<file path="src/rtl/scs8hd_lpflow_clkdivkapwr_if.sv">
// Control/status bundle for the keep-alive clock divider: run requests,
// divide values and load strobe in; divided clocks and activity flags out.
interface scs8hd_lpflow_clkdivkapwr_if #(
  parameter int NCH  = 4,
  parameter int DIVW = 4
);
  logic [NCH-1:0]      EN;
  logic [NCH*DIVW-1:0] DIV;
  logic                LOAD;
  logic [NCH-1:0]      Y;
  logic [NCH-1:0]      ACTIVE;

  modport master (
    output EN, DIV, LOAD,
    input  Y, ACTIVE
  );

  modport slave (
    input  EN, DIV, LOAD,
    output Y, ACTIVE
  );
endinterface

</file>
<file path="src/rtl/scs8hd_lpflow_clkdivkapwr.sv">
// Multi-channel glitch-free clock divider on the always-on (kapwr) domain.
// Optional sleep handshake (SLEEP/SLPACK) enabled by SC_LPFLOW_CLKDIV_SLEEP_EN.
module scs8hd_lpflow_clkdivkapwr #(
  parameter int NCH    = 4,
  parameter int DIVW   = 4,
  parameter int INVERT = 1
) (
`ifdef SC_USE_PG_PIN
  input  logic kapwr,
  input  logic vpwr,
  input  logic vgnd,
  input  logic vpb,
  input  logic vnb,
`endif
  input  logic CLK,
  input  logic RESET,
`ifdef SC_LPFLOW_CLKDIV_SLEEP_EN
  input  logic SLEEP,
  output logic SLPACK,
`endif
  scs8hd_lpflow_clkdivkapwr_if.slave bus
);

  localparam logic INV_L = (INVERT != 0);

  logic [NCH-1:0][DIVW-1:0] shadow_q, shadow_d;
  logic [NCH-1:0][DIVW-1:0] div_act_q, div_act_d;
  logic [NCH-1:0][DIVW-1:0] cnt_q, cnt_d;
  logic [NCH-1:0]           t_q, t_d;
  logic [NCH-1:0]           run_q, run_d;
  logic [NCH-1:0]           en_eff;
  logic                     sleep_w;

`ifdef SC_LPFLOW_CLKDIV_SLEEP_EN
  assign sleep_w = SLEEP;
`else
  assign sleep_w = 1'b0;
`endif

  // Sleep masks every run request, so channels park at their next boundary.
  assign en_eff = bus.EN & ~{NCH{sleep_w}};

  always_comb begin
    shadow_d  = shadow_q;
    div_act_d = div_act_q;
    cnt_d     = cnt_q;
    t_d       = t_q;
    run_d     = run_q;
    for (int c = 0; c < NCH; c++) begin
      if (bus.LOAD) begin
        shadow_d[c] = bus.DIV[c*DIVW +: DIVW];
      end
      if (!run_q[c]) begin
        div_act_d[c] = shadow_q[c];
        if (en_eff[c]) begin
          run_d[c] = 1'b1;
          cnt_d[c] = '0;
        end
      end else if (cnt_q[c] == div_act_q[c]) begin
        cnt_d[c] = '0;
        t_d[c]   = ~t_q[c];
        // Falling t edge closes a period: only here may ratio or run change.
        if (t_q[c]) begin
          div_act_d[c] = shadow_q[c];
          if (!en_eff[c]) begin
            run_d[c] = 1'b0;
          end
        end
      end else begin
        cnt_d[c] = cnt_q[c] + DIVW'(1);
      end
    end
  end

  always_ff @(posedge CLK or posedge RESET) begin
    if (RESET) begin
      shadow_q  <= '0;
      div_act_q <= '0;
      cnt_q     <= '0;
      t_q       <= '0;
      run_q     <= '0;
    end else begin
      shadow_q  <= shadow_d;
      div_act_q <= div_act_d;
      cnt_q     <= cnt_d;
      t_q       <= t_d;
      run_q     <= run_d;
    end
  end

  // XOR with a constant is a plain inverter or wire: Y stays a flop output.
  assign bus.Y      = t_q ^ {NCH{INV_L}};
  assign bus.ACTIVE = run_q;

`ifdef SC_LPFLOW_CLKDIV_SLEEP_EN
  logic slpack_q;

  always_ff @(posedge CLK or posedge RESET) begin
    if (RESET) begin
      slpack_q <= 1'b0;
    end else begin
      slpack_q <= sleep_w & ~|run_q;
    end
  end

  assign SLPACK = slpack_q;
`endif

endmodule
</file>
<file path="src/flat_wrapper.sv">
// flat-port wrapper written by rule: the top's interface ports become plain ports
module scs8hd_lpflow_clkdivkapwr_flat 
#(
  parameter int NCH    = 4,
  parameter int DIVW   = 4,
  parameter int INVERT = 1
)
  (CLK, RESET, bus_EN, bus_DIV, bus_LOAD, bus_Y, bus_ACTIVE);
  scs8hd_lpflow_clkdivkapwr_if #(.NCH(NCH), .DIVW(DIVW)) bus_i ();
  input  logic CLK;
  input  logic RESET;
  input wire logic [$bits(bus_i.EN)-1:0] bus_EN;
  input wire logic [$bits(bus_i.DIV)-1:0] bus_DIV;
  input wire logic [$bits(bus_i.LOAD)-1:0] bus_LOAD;
  output wire logic [$bits(bus_i.Y)-1:0] bus_Y;
  output wire logic [$bits(bus_i.ACTIVE)-1:0] bus_ACTIVE;
  assign bus_i.EN = bus_EN;
  assign bus_i.DIV = bus_DIV;
  assign bus_i.LOAD = bus_LOAD;
  assign bus_Y = bus_i.Y;
  assign bus_ACTIVE = bus_i.ACTIVE;
  scs8hd_lpflow_clkdivkapwr #(.NCH(NCH), .DIVW(DIVW), .INVERT(INVERT)) u_core (.CLK(CLK), .RESET(RESET), .bus(bus_i));
endmodule
</file>
<file path="config.mk">
export PLATFORM = ihp-sg13g2
export DESIGN_NAME = scs8hd_lpflow_clkdivkapwr_flat
export DESIGN_NICKNAME = d
export VERILOG_FILES = /design/src/rtl/scs8hd_lpflow_clkdivkapwr_if.sv /design/src/rtl/scs8hd_lpflow_clkdivkapwr.sv /design/src/flat_wrapper.sv
export SDC_FILE = /design/constraint.sdc
export NUM_CORES = 1
export LEC_CHECK = 0
export BUFFER_PORTS_ARGS = -buffer_cell sg13g2_buf_2
export CORE_ASPECT_RATIO = 1.4
export CORE_MARGIN = 30
export CORE_UTILIZATION = 47
export CTS_BUF_LIST = sg13g2_buf_16
export DETAILED_ROUTE_END_ITERATION = 8
export PLACE_DENSITY = 0.75
export SETUP_SLACK_MARGIN = 0.05
export SLEW_MARGIN = 30
export SYNTH_ARGS = -nofsm -noshare
export SYNTH_HDL_FRONTEND = slang
export SYNTH_SLANG_ARGS = --single-unit
</file>
<file path="constraint.sdc">
create_clock -name CLK -period 1.3 [get_ports CLK]
set_input_delay 0 -clock CLK [delete_from_list [all_inputs] [get_ports CLK]]
set_output_delay 0 -clock CLK [all_outputs]
set_load 0.01 [all_outputs]
</file>
-- Word-level counts from Yosys, hierarchy flattened
Cells that the tools add are included.
- $add $sub $neg: 4
- multipliers: 0
- div/mod/pow operators: 0
- order comparisons: 0
- eq/ne operators: 12
- shift-type cells: 0
- muxes and demuxes: 40
- bitwise logic cells: 5
- reduce and logical (&&, ||, !) cells: 12
- operators with widths (cell ; count):
    $mux 4 ; 24
    $add 4x1->4 const B ; 4
    $eq 4x4->1 ; 4
    $mux 1 ; 16
    $reduce_and 2->1 ; 8
    $ne 2x1->1 const B ; 4
    $ne 2x2->1 const B ; 4
    $reduce_bool 2->1 ; 4
    $not 1->1 ; 4
    $not 4->4 ; 1
- register bits: 56
- bits in latches: 0
- RAM bits: 0
- bits in read-only memories: 0
- input bits: 23
- output and inout port bits: 8
- logic and storage cells: 90
- memories: 0

-- Logic depth before layout (Yosys ltp)
Gate-level depths: netlist of run 1.
- depth in word-level cells: 4
- gate-level depth with buffers: 4
- mapped depth without buffers: 4

-- Least setup slack after synthesis of run 1
No wires, ideal clock.
- path type: register to register
- start: register u_core.cnt_q[8] (netlist bit)
- end: register u_core.div_act_q[11] (netlist bit)
- setup time: 0.122 ns
- arrival: 1.044 ns
- required time: 1.178 ns
- slack: 0.134 ns
- stages on the path, launching flop included: 5
- path buffers: 0
- clock period less this slack: 1.166 ns
- cell sequence: dfrbpq_1 xnor2_1 nand4_1 o21ai_1 mux2_1
- word-level cells in the longest chain between the ends: 3
- RTL lines (what ; RTL line ; text):
    start: declaration ; scs8hd_lpflow_clkdivkapwr.sv:28 ; logic [NCH-1:0][DIVW-1:0] cnt_q, cnt_d;
    start signal: assignment ; scs8hd_lpflow_clkdivkapwr.sv:85 ; cnt_q <= cnt_d;
    $eq 4x4->1 ; scs8hd_lpflow_clkdivkapwr.sv:59 ; end else if (cnt_q[c] == div_act_q[c]) begin
    $ne 2x2->1 (no source line) ; - ;
    $reduce_and 2->1 (no source line) ; - ;
    end signal: assignment ; scs8hd_lpflow_clkdivkapwr.sv:84 ; div_act_q <= div_act_d;
    end: declaration ; scs8hd_lpflow_clkdivkapwr.sv:27 ; logic [NCH-1:0][DIVW-1:0] div_act_q, div_act_d;
Every way passes these cells.
A chain may end at the register's enable or synchronous reset.

-- Final worst setup path of run 1
- start: register u_core.cnt_q[12] (netlist bit)
- end: register u_core.div_act_q[12] (netlist bit)
The elaborated chain is that of the path after synthesis.

==> run_results.csv, run 1 <==
group,metric,value,unit
floorplanning,die_w,142,um
run_status,status,"completed",
route,postRouteWirelength,6.57,mm
sta,period_needed,1.16,ns
sta,hold_viol,0,
route,dr.pass1.iters,4,
clock_tree,cts_resized,0,
route,ant_nets,0,
clock_tree,clk_pin_slew,0.02,ns
sta,setup_violations,0,
floorplanning,ios,31,
cells_and_area,multi_input_area,1640,um^2
synth,syn_inst,205,
synth,synth_flop_cell,"dfrbpq_1",
route,drt-vias-per-instance,5.73,
synth,synthTopCellsByArea,"dfrbpq_1 (61%), mux2_1 (13%), xnor2_1 (6.5%)",
placement,routabilityCongestion,0.498,
power,finalPower,6490,uW
placement,hpwl,5.16,mm
sta,rsz0062_at_grt,"false",
synth,ys_seq_area_frac,0.615,
floorplanning,row_count,30,
cells_and_area,num_antenna_cells,0,
route,drc,0,
floorplanning,die_area,25000,um^2
synth,synth-seq-cells,56,
global_routing,grt_pass1_vias,1629,
synth,synth_top_area_frac,0.615,
cells_and_area,fin_nets,289,
synth,synth_most_common_cell,"dfrbpq_1",
clock_tree,htreeDepth,3,
synth,synth_nets,228,
sta,worst_pin_slew,0.319,ns
floorplanning,nWellTaps,0,
global_routing,grt_pass1_wl,10.4,mm
worst_setup_path,crit_required,1.34,ns
global_routing,grt_max_degree,9,
power,power.density,1220,nW/um^2
route,vias,1512,
run,drv_cap,0,
placement,port_buffers,30,
route,drtIter0Drc,59,
route,wl_per_cell,24.9,um
sta,clock.fmax,860,MHz
cells_and_area,final.fill_count,486,
global_routing,gr-total-overflow,0,
synth,synth_area_leader_cell,"dfrbpq_1",
worst_setup_path,cp.arrival,1.20,ns
clock_tree,cts_tree,"built",
global_routing,antenna_found_initial,0,
cells_and_area,seqCellArea,2740,um^2
synth,synth_area,4460,um^2
sta,drv_fanout,0,
power,ir_drop,10800,uV
clock_tree,clkLatencyLatePin,0.16,ns
floorplanning,start_util,0.479,
sta,skew,0.00153,ns
clock_tree,cts-root-buf,"buf_16",
clock_tree,ctsLongestPathBuffers,2,
clock_tree,cts_made_buffers,9,
worst_setup_path,start_kind,"flop",
worst_setup_path,critical_path_class,"reg -> reg",
synth,synth.avg_cell_area,21.8,um^2
power,p_leak,0.286,uW
worst_setup_path,endpoint_kind,"flop",
sta,setup_tns,0,ns
floorplanning,fp.dieH,175,um
sta,fin_crit_sh,0.895,
global_routing,grt_usage,0.0378,
synth,synth_top_cells_by_count,"dfrbpq_1 (56), mux2_1 (32), nand2_1 (27)",
sta,relSlewSlack,0.873,
synth,yosysWarnings,1,
cells_and_area,final_layout_size_suffix_gt1_frac,0.159,
worst_setup_path,critPathMaxFanout,7,
cells_and_area,area_growth,19.4,%
floorplanning,core,9310,um^2
synth,synth_cell_types,17,
clock_tree,cts.sinks,56,
sta,drv_slew,0,
min_path,min_path_type,"in -> reg",
==> registers in the layout, summed over array words and instances (netlist names) <==
signal,flops
u_core.div_act_q,16
u_core.t_q,4
u_core.bus.ACTIVE,4
u_core.cnt_q,16
u_core.shadow_q,16
==> area by class of cell <==
class / instances / share of cell area
timing repair buffer: 52 / 0.0882
inverter: 11 / 0.0112
sequential: 56 / 0.515
multi-input combinational: 136 / 0.309
clock buffer: 9 / 0.0767
==> worst max-delay path, stage by stage, from the launching register on <==
cell and delay, ns:
dfrbpq_1 0.24, xnor2_1 0.12, nand4_1 0.15, o21ai_1 0.31, mux2_1 0.23
==> per-stage QoR <==
stage	setup WS, ns	utilization	cell area (um^2)	cells	hold slack (ns)
after global routing	0.0522	0.572	5330	264	0.00341
after floorplan	0.111	-	4460	205	0.0968
after detailed placement	0.0794	0.523	4870	251	0.170
after CTS	0.0824	0.570	5310	262	0.000286
final	0.137	0.572	5330	264	0.0104
after global placement	0.153	0.523	4870	251	0.171
==> logic make-up after synthesis <==
logic type,synth area share
mux,0.130
simple gates,0.110
flops,0.615
buf+inv,0.0167
xor+xnor,0.0911
compound gates,0.0374
==> layer usage <==
metal   global-route usage  share of wire  routed length, um
Metal2               0.102           0.59               3890
Metal4                   0        0.00061                  4
Metal3              0.0539           0.41               2670
Metal5                   0              0                  0
==> path summary, 6_finish.rpt <==
| kind | from | endpoint | slack [ns] | cells past startpoint |
|---|---|---|---|---|
| min in group asynchronous | RESET | u_core.cnt_q[14] | 0.19 | 2 |
| worst min-delay path | bus_EN[2] | u_core.bus.ACTIVE[2] | 0.01 | 2 |
| max in group asynchronous | RESET | u_core.div_act_q[0] | 0.71 | 4 |
| worst max register to register | u_core.cnt_q[12] | u_core.div_act_q[12] | 0.14 | 4 |
| worst min register to register | u_core.t_q[0] | u_core.t_q[0] | 0.28 | 1 |
| worst max-delay path | u_core.cnt_q[12] | u_core.div_act_q[12] | 0.14 | 4 |
==> layout by cell type, fill, tap and decap left out, types with 8 or more instances in the layout <==
cell type	count
xor2_1	8
xnor2_1	20
inv_1	11
buf_1	17
buf_16	9
mux2_1	32
o21ai_1	16
nand2_1	27
buf_2	32
dfrbpq_1	56
==> timing repair <==
action | in CTS | in global routing
setup buffers | 0 | 2
hold endpoints to repair | 2 | 0
hold buffers | 2 | 0
setup endpoints to repair | 0 | 5
==> power by group <==
group	internal, uW	switching (uW)	total (uW)
sequential	3230	362	3590
clock	1010	451	1460
combinational	834	606	1440
total	5070	1420	6490
No activity file was read; power rests on OpenSTA's default activity.
==> inputs of run 2 (changes only) <==
--- a/config.mk
+++ b/config.mk
@@ -8,10 +8,10 @@
 export BUFFER_PORTS_ARGS = -buffer_cell sg13g2_buf_2
 export CORE_ASPECT_RATIO = 1.4
 export CORE_MARGIN = 30
-export CORE_UTILIZATION = 47
+export CORE_UTILIZATION = 44
 export CTS_BUF_LIST = sg13g2_buf_16
 export DETAILED_ROUTE_END_ITERATION = 8
-export PLACE_DENSITY = 0.75
+export PLACE_DENSITY = 0.71
 export SETUP_SLACK_MARGIN = 0.05
 export SLEW_MARGIN = 30
 export SYNTH_ARGS = -nofsm -noshare
==> run 2 against run 1 <==
  * Hold slack better by 0.0095 ns
  * Maximum frequency is 2.5% higher
  * Register-to-register slack better by 0.03 ns
  * Count of clock-buffer cells in the layout stayed put
  * Combinational power hardly changed
  * Global-route usage is 0.12 points lower
  * Design area is 0.10% higher
  * Sequential cell count stayed put
  * Sequential power hardly changed
  * Critical path depth is 1 higher
  * Worst setup slack better by 0.028 ns
  * Wire length is 0.23% lower
==> run_results.csv, run 2 (synthesized netlist as in run 1, its figures left out) <==
group,metric,value,unit
run_status,status,"completed",
worst_setup_path,critPathMaxFanout,7,
sta,period_needed,1.13,ns
power,p_leak,0.323,uW
sta,relSlewSlack,0.900,
placement,routabilityCongestion,0.498,
cells_and_area,mostFrequentLayoutCells,"dfrbpq_1 (56), buf_2 (35), mux2_1 (32), nand2_1 (27), xnor2_1 (20)",
sta,drv_slew,0,
placement,pre_cts_slack,0.128,ns
floorplanning,die_w,145,um
clock_tree,clkLatencyLatePin,0.16,ns
clock_tree,cts.sinks,56,
run,drv_cap,0,
sta,rsz0062_at_grt,"false",
global_routing,grt_max_degree,9,
route,wl_metal4,14,um
route,dr.pass1.iters,4,
clock_tree,cts-root-buf,"buf_16",
clock_tree,cts_resized,0,
worst_setup_path,worst-path-buf-inv,1,
floorplanning,die_area,26000,um^2
sta,clock.fmax,882,MHz
worst_setup_path,start_kind,"flop",
clock_tree,cts_made_buffers,9,
worst_setup_path,crit_required,1.34,ns
sta,worst_slack,0.166,ns
cells_and_area,final_layout_size_suffix_gt1_frac,0.166,
floorplanning,fp.dieH,179,um
cells_and_area,num_antenna_cells,0,
cells_and_area,fin_nets,290,
sta,hold_viol,0,
cells_and_area,final_common_cell,"dfrbpq_1",
route,wl_metal2,3.76,mm
power,ir_drop,6740,uV
sta,fin_crit_sh,0.873,
route,wl_per_cell,24.7,um
worst_setup_path,endpoint_kind,"flop",
route,drtIter0Drc,81,
floorplanning,row_count,31,
clock_tree,clk_pin_slew,0.02,ns
route,drt-vias-per-instance,5.77,
worst_setup_path,cp.arrival,1.18,ns
global_routing,grt_pass1_vias,1650,
global_routing,grt_pass1_wl,10.4,mm
placement,port_buffers,30,
floorplanning,start_util,0.451,
clock_tree,htreeDepth,3,
floorplanning,core,9900,um^2
cells_and_area,largestRegisters,"u_core.cnt_q: 16 flops, u_core.div_act_q: 16 flops, u_core.shadow_q: 16 flops",
route,drc,0,
cells_and_area,area_growth,19.5,%
worst_setup_path,critical_path_class,"reg -> reg",
power,power.density,1220,nW/um^2
global_routing,gr-total-overflow,0,
floorplanning,nWellTaps,0,
route,vias,1529,
floorplanning,ios,31,
sta,setup_violations,0,
sta,skew,0.00240,ns
worst_setup_path,cp_slowest_cell,"dfrbpq_1",
worst_setup_path,crit_family,"flip-flops",
route,ant_nets,0,
worst_setup_path,cp_cell_sequence,"xnor2_1 -> nand4_1 -> o21ai_1 -> buf_1 -> mux2_1",
route,highest_layer,"Metal4",
sta,worst_pin_slew,0.251,ns
worst_setup_path,critPathMaxStageDelay,0.25,ns
clock_tree,ctsLongestPathBuffers,2,
global_routing,grt_usage,0.0365,
placement,hpwl,5.21,mm
global_routing,antenna_found_initial,0,
clock_tree,cts_tree,"built",
route,postRouteWirelength,6.55,mm
sta,setup_tns,0,ns
min_path,min_path_type,"in -> reg",
sta,drv_fanout,0,
route,wl_metal3,2.78,mm
run 2: cell count changes in the layout (fill, tap and decap cells not counted):
cell and change:
buf_1 -2, buf_2 +3, buf_8 -1, dlygate4sd3_1 +1
run 2: cell type report:
cell class,instances,area (um^2)
Timing Repair Buffer,53,475
Inverter,11,59.9
Clock buffer,9,408
Fill cell,521,4570
Multi-Input combinational cell,136,1640
Sequential cell,56,2740
run 2: timing repair:
action / 4_1_cts / 5_1_grt
endpoints found under the setup margin: 0 / 5
endpoints found under the hold margin: 3 / 0
setup buffers: 0 / 1
hold buffers: 3 / 0
run 2: where the power goes:
group | switching [uW] | total, uW | internal [uW]
combinational | 608 | 1450 | 837
clock | 449 | 1450 | 1010
sequential | 361 | 3590 | 3230
run 2: through the flow:
stage | std cells | cell area (um^2) | utilization | hold WS (ns) | power (uW)
after floorplan | 205 | 4460 | - | 0.0968 | 4650
after global routing | 265 | 5330 | 0.538 | 0.0122 | 6820
after CTS | 264 | 5320 | 0.538 | 0.00701 | 6550
after detailed placement | 252 | 4860 | 0.491 | 0.173 | 5070
final | 265 | 5330 | 0.538 | 0.0199 | 6490
after global placement | 252 | 4860 | 0.491 | 0.172 | 5000
run 2: path summary, 6_finish.rpt:
| kind | slack (ns) | cells past startpoint | endpoint | startpoint |
|---|---|---|---|---|
| worst min-delay path | 0.02 | 2 | u_core.bus.ACTIVE[0] | bus_EN[0] |
| worst min register to register | 0.28 | 1 | u_core.t_q[0] | u_core.t_q[0] |
| worst max register to register | 0.17 | 5 | u_core.div_act_q[11] | u_core.cnt_q[8] |
| min in group asynchronous | 0.20 | 2 | u_core.cnt_q[15] | RESET |
| worst max-delay path | 0.17 | 5 | u_core.div_act_q[11] | u_core.cnt_q[8] |
| max in group asynchronous | 0.71 | 4 | u_core.div_act_q[9] | RESET |
run 2: routing by layer:
layer	vias up	GRT usage
Metal3	4	0.0544
Metal5	-	0
Metal4	0	0
Metal2	661	0.0974
Metal1	864	-
==> inputs of run 3 (changes only) <==
--- a/config.mk
+++ b/config.mk
@@ -11,6 +11,7 @@
 export CORE_UTILIZATION = 44
 export CTS_BUF_LIST = sg13g2_buf_16
 export DETAILED_ROUTE_END_ITERATION = 8
+export HOLD_SLACK_MARGIN = 0.05
 export PLACE_DENSITY = 0.71
 export SETUP_SLACK_MARGIN = 0.05
 export SLEW_MARGIN = 30
==> run 3 against run 2 <==
  * Hold slack better by 0.17 ns
  * Sequential cell count unchanged
  * Sequential power about the same
  * Maximum frequency rose by 0.47%
  * Critical endpoint unchanged
  * Largest cell class unchanged
  * Largest power group unchanged
==> run_results.csv, run 3 (synthesized netlist as in run 1, its figures left out) <==
group,metric,value,unit
worst_setup_path,worst-path-buf-inv,1,
run_status,status,"completed",
cells_and_area,area_growth,25.7,%
worst_setup_path,cp.arrival,1.17,ns
clock_tree,cts.sinks,56,
power,comb_power_share,0.227,
min_path,min_path_type,"in -> async",
power,switchingPower,1430,uW
sta,setup_violations,0,
placement,hpwl,5.21,mm
cells_and_area,fin_nets,307,
cells_and_area,fin_util,0.567,
cells_and_area,final_common_cell,"dfrbpq_1",
run,drv_cap,0,
worst_setup_path,start_kind,"flop",
global_routing,antenna_found_initial,0,
floorplanning,row_count,31,
floorplanning,core,9900,um^2
global_routing,grt_usage,0.0381,
sta,drv_fanout,0,
worst_setup_path,timing.rr.start,"u_core.cnt_q[8]",
route,wl_per_cell,24.3,um
cells_and_area,final.fill_count,496,
floorplanning,nWellTaps,0,
route,drtIter0Drc,75,
sta,drv_slew,0,
route,drt-vias-per-instance,5.68,
route,vias,1602,
global_routing,use_metal3,0.0552,
power,pwr-share-seq,0.550,
route,postRouteWirelength,6.86,mm
worst_setup_path,critPathMaxFanout,7,
sta,worst_pin_slew,0.246,ns
placement,routabilityCongestion,0.498,
cells_and_area,largestRegisters,"u_core.cnt_q: 16 flops, u_core.div_act_q: 16 flops, u_core.shadow_q: 16 flops",
global_routing,grt_pass1_vias,1728,
floorplanning,die_w,145,um
clock_tree,cts-root-buf,"buf_16",
worst_setup_path,crit_start,"u_core.cnt_q[8]",
cells_and_area,multi_input_area,1640,um^2
worst_setup_path,cp_slowest_cell,"dfrbpq_1",
sta,clock.fmax,886,MHz
power,p_leak,0.313,uW
floorplanning,fp.dieH,179,um
cells_and_area,final_layout_size_suffix_gt1_frac,0.156,
global_routing,grt_pass1_wl,10.9,mm
placement,port_buffers,30,
floorplanning,start_util,0.451,
worst_setup_path,critPathMaxStageDelay,0.25,ns
global_routing,busiest_layer,"Metal2",
global_routing,globalRoutemetal4Util,0,
power,power.density,1160,nW/um^2
power,p_int,5100,uW
floorplanning,ios,31,
global_routing,gr-total-overflow,0,
sta,skew,0.00240,ns
floorplanning,die_area,26000,um^2
global_routing,use_metal2,0.104,
sta,relSlewSlack,0.902,
power,p_clk_frac,0.223,
cells_and_area,num_antenna_cells,0,
clock_tree,clk_pin_slew,0.02,ns
worst_setup_path,cp_cell_sequence,"xnor2_1 -> nand4_1 -> o21ai_1 -> buf_1 -> mux2_1",
cells_and_area,mostFrequentLayoutCells,"dfrbpq_1 (56), buf_2 (35), mux2_1 (32), nand2_1 (27)",
worst_setup_path,critical_path_class,"reg -> reg",
cells_and_area,seqCellArea,2740,um^2
clock_tree,cts_made_buffers,9,
clock_tree,ctsLongestPathBuffers,2,
route,ant_nets,0,
global_routing,grt_max_degree,9,
sta,period_needed,1.13,ns
clock_tree,htreeDepth,3,
worst_setup_path,endpoint_kind,"flop",
sta,rsz0062_at_grt,"false",
worst_setup_path,crit_family,"flip-flops",
clock_tree,cts_tree,"built",
power,switching_share,0.219,
route,drc,0,
sta,fin_crit_sh,0.869,
worst_setup_path,crit_required,1.34,ns
clock_tree,clkLatencyLatePin,0.16,ns
power,ir_drop,8080,uV
route,dr.pass1.iters,4,
sta,setup_tns,0,ns
sta,hold_viol,0,
run 3: changes by cell type in the layout (fill, tap and decap cells not counted), sizes merged:
cell / delta
dlygate4sd3: +17
run 3: what timing repair did:
item	CTS	global route
setup buffers	0	1
endpoints found under the hold margin	20	0
endpoints found under the setup margin	0	5
gates resized for setup	0	0
hold buffers	20	0
run 3: area by class of cell:
class / instances / share of cell area
Inverter: 11 / 0.0107
Sequential cell: 56 / 0.489
Clock buffer: 9 / 0.0728
Multi-Input combinational cell: 136 / 0.293
Timing Repair Buffer: 70 / 0.134
run 3: worst paths after layout:
check | endpoint | cells past startpoint | slack [ns]
hold reg to reg | u_core.t_q[0] | 1 | 0.28
max in group asynchronous | u_core.div_act_q[9] | 4 | 0.72
setup reg to reg | u_core.div_act_q[11] | 5 | 0.17
hold / removal | u_core.cnt_q[15] | 2 | 0.19
min in group CLK | u_core.t_q[0] | 1 | 0.28
setup / recovery | u_core.div_act_q[11] | 5 | 0.17
run 3: per-stage QoR:
stage               setup slack [ns]  instance area (um^2)  hold slack, ns  power, uW  std cells
floorplan                      0.111                  4460          0.0968       4650        205
global placement               0.156                  4860           0.172       5000        252
detailed placement             0.128                  4860           0.173       5070        252
CTS                            0.122                  5600           0.197       6580        281
global route                  0.0614                  5610           0.221       6860        282
finish                         0.171                  5610           0.195       6530        282
run 3: metal layers:
layer / wire, um / up-vias
Metal2: 4020 / 696
Metal1: - / 898
Metal4: 25 / 0
Metal5: 0 / -
Metal3: 2810 / 8
run 3: power by group through the flow:
stage / Sequential, uW / Clock (uW) / Combinational [uW]
6_report: 3590 / 1450 / 1480
5_1_grt: 3660 / 1540 / 1660
4_1_cts: 3600 / 1490 / 1490
3_5_place_dp: 3620 / 0 / 1450
3_3_place_gp: 3600 / 0 / 1400
2_1_floorplan: 3520 / 0 / 1120
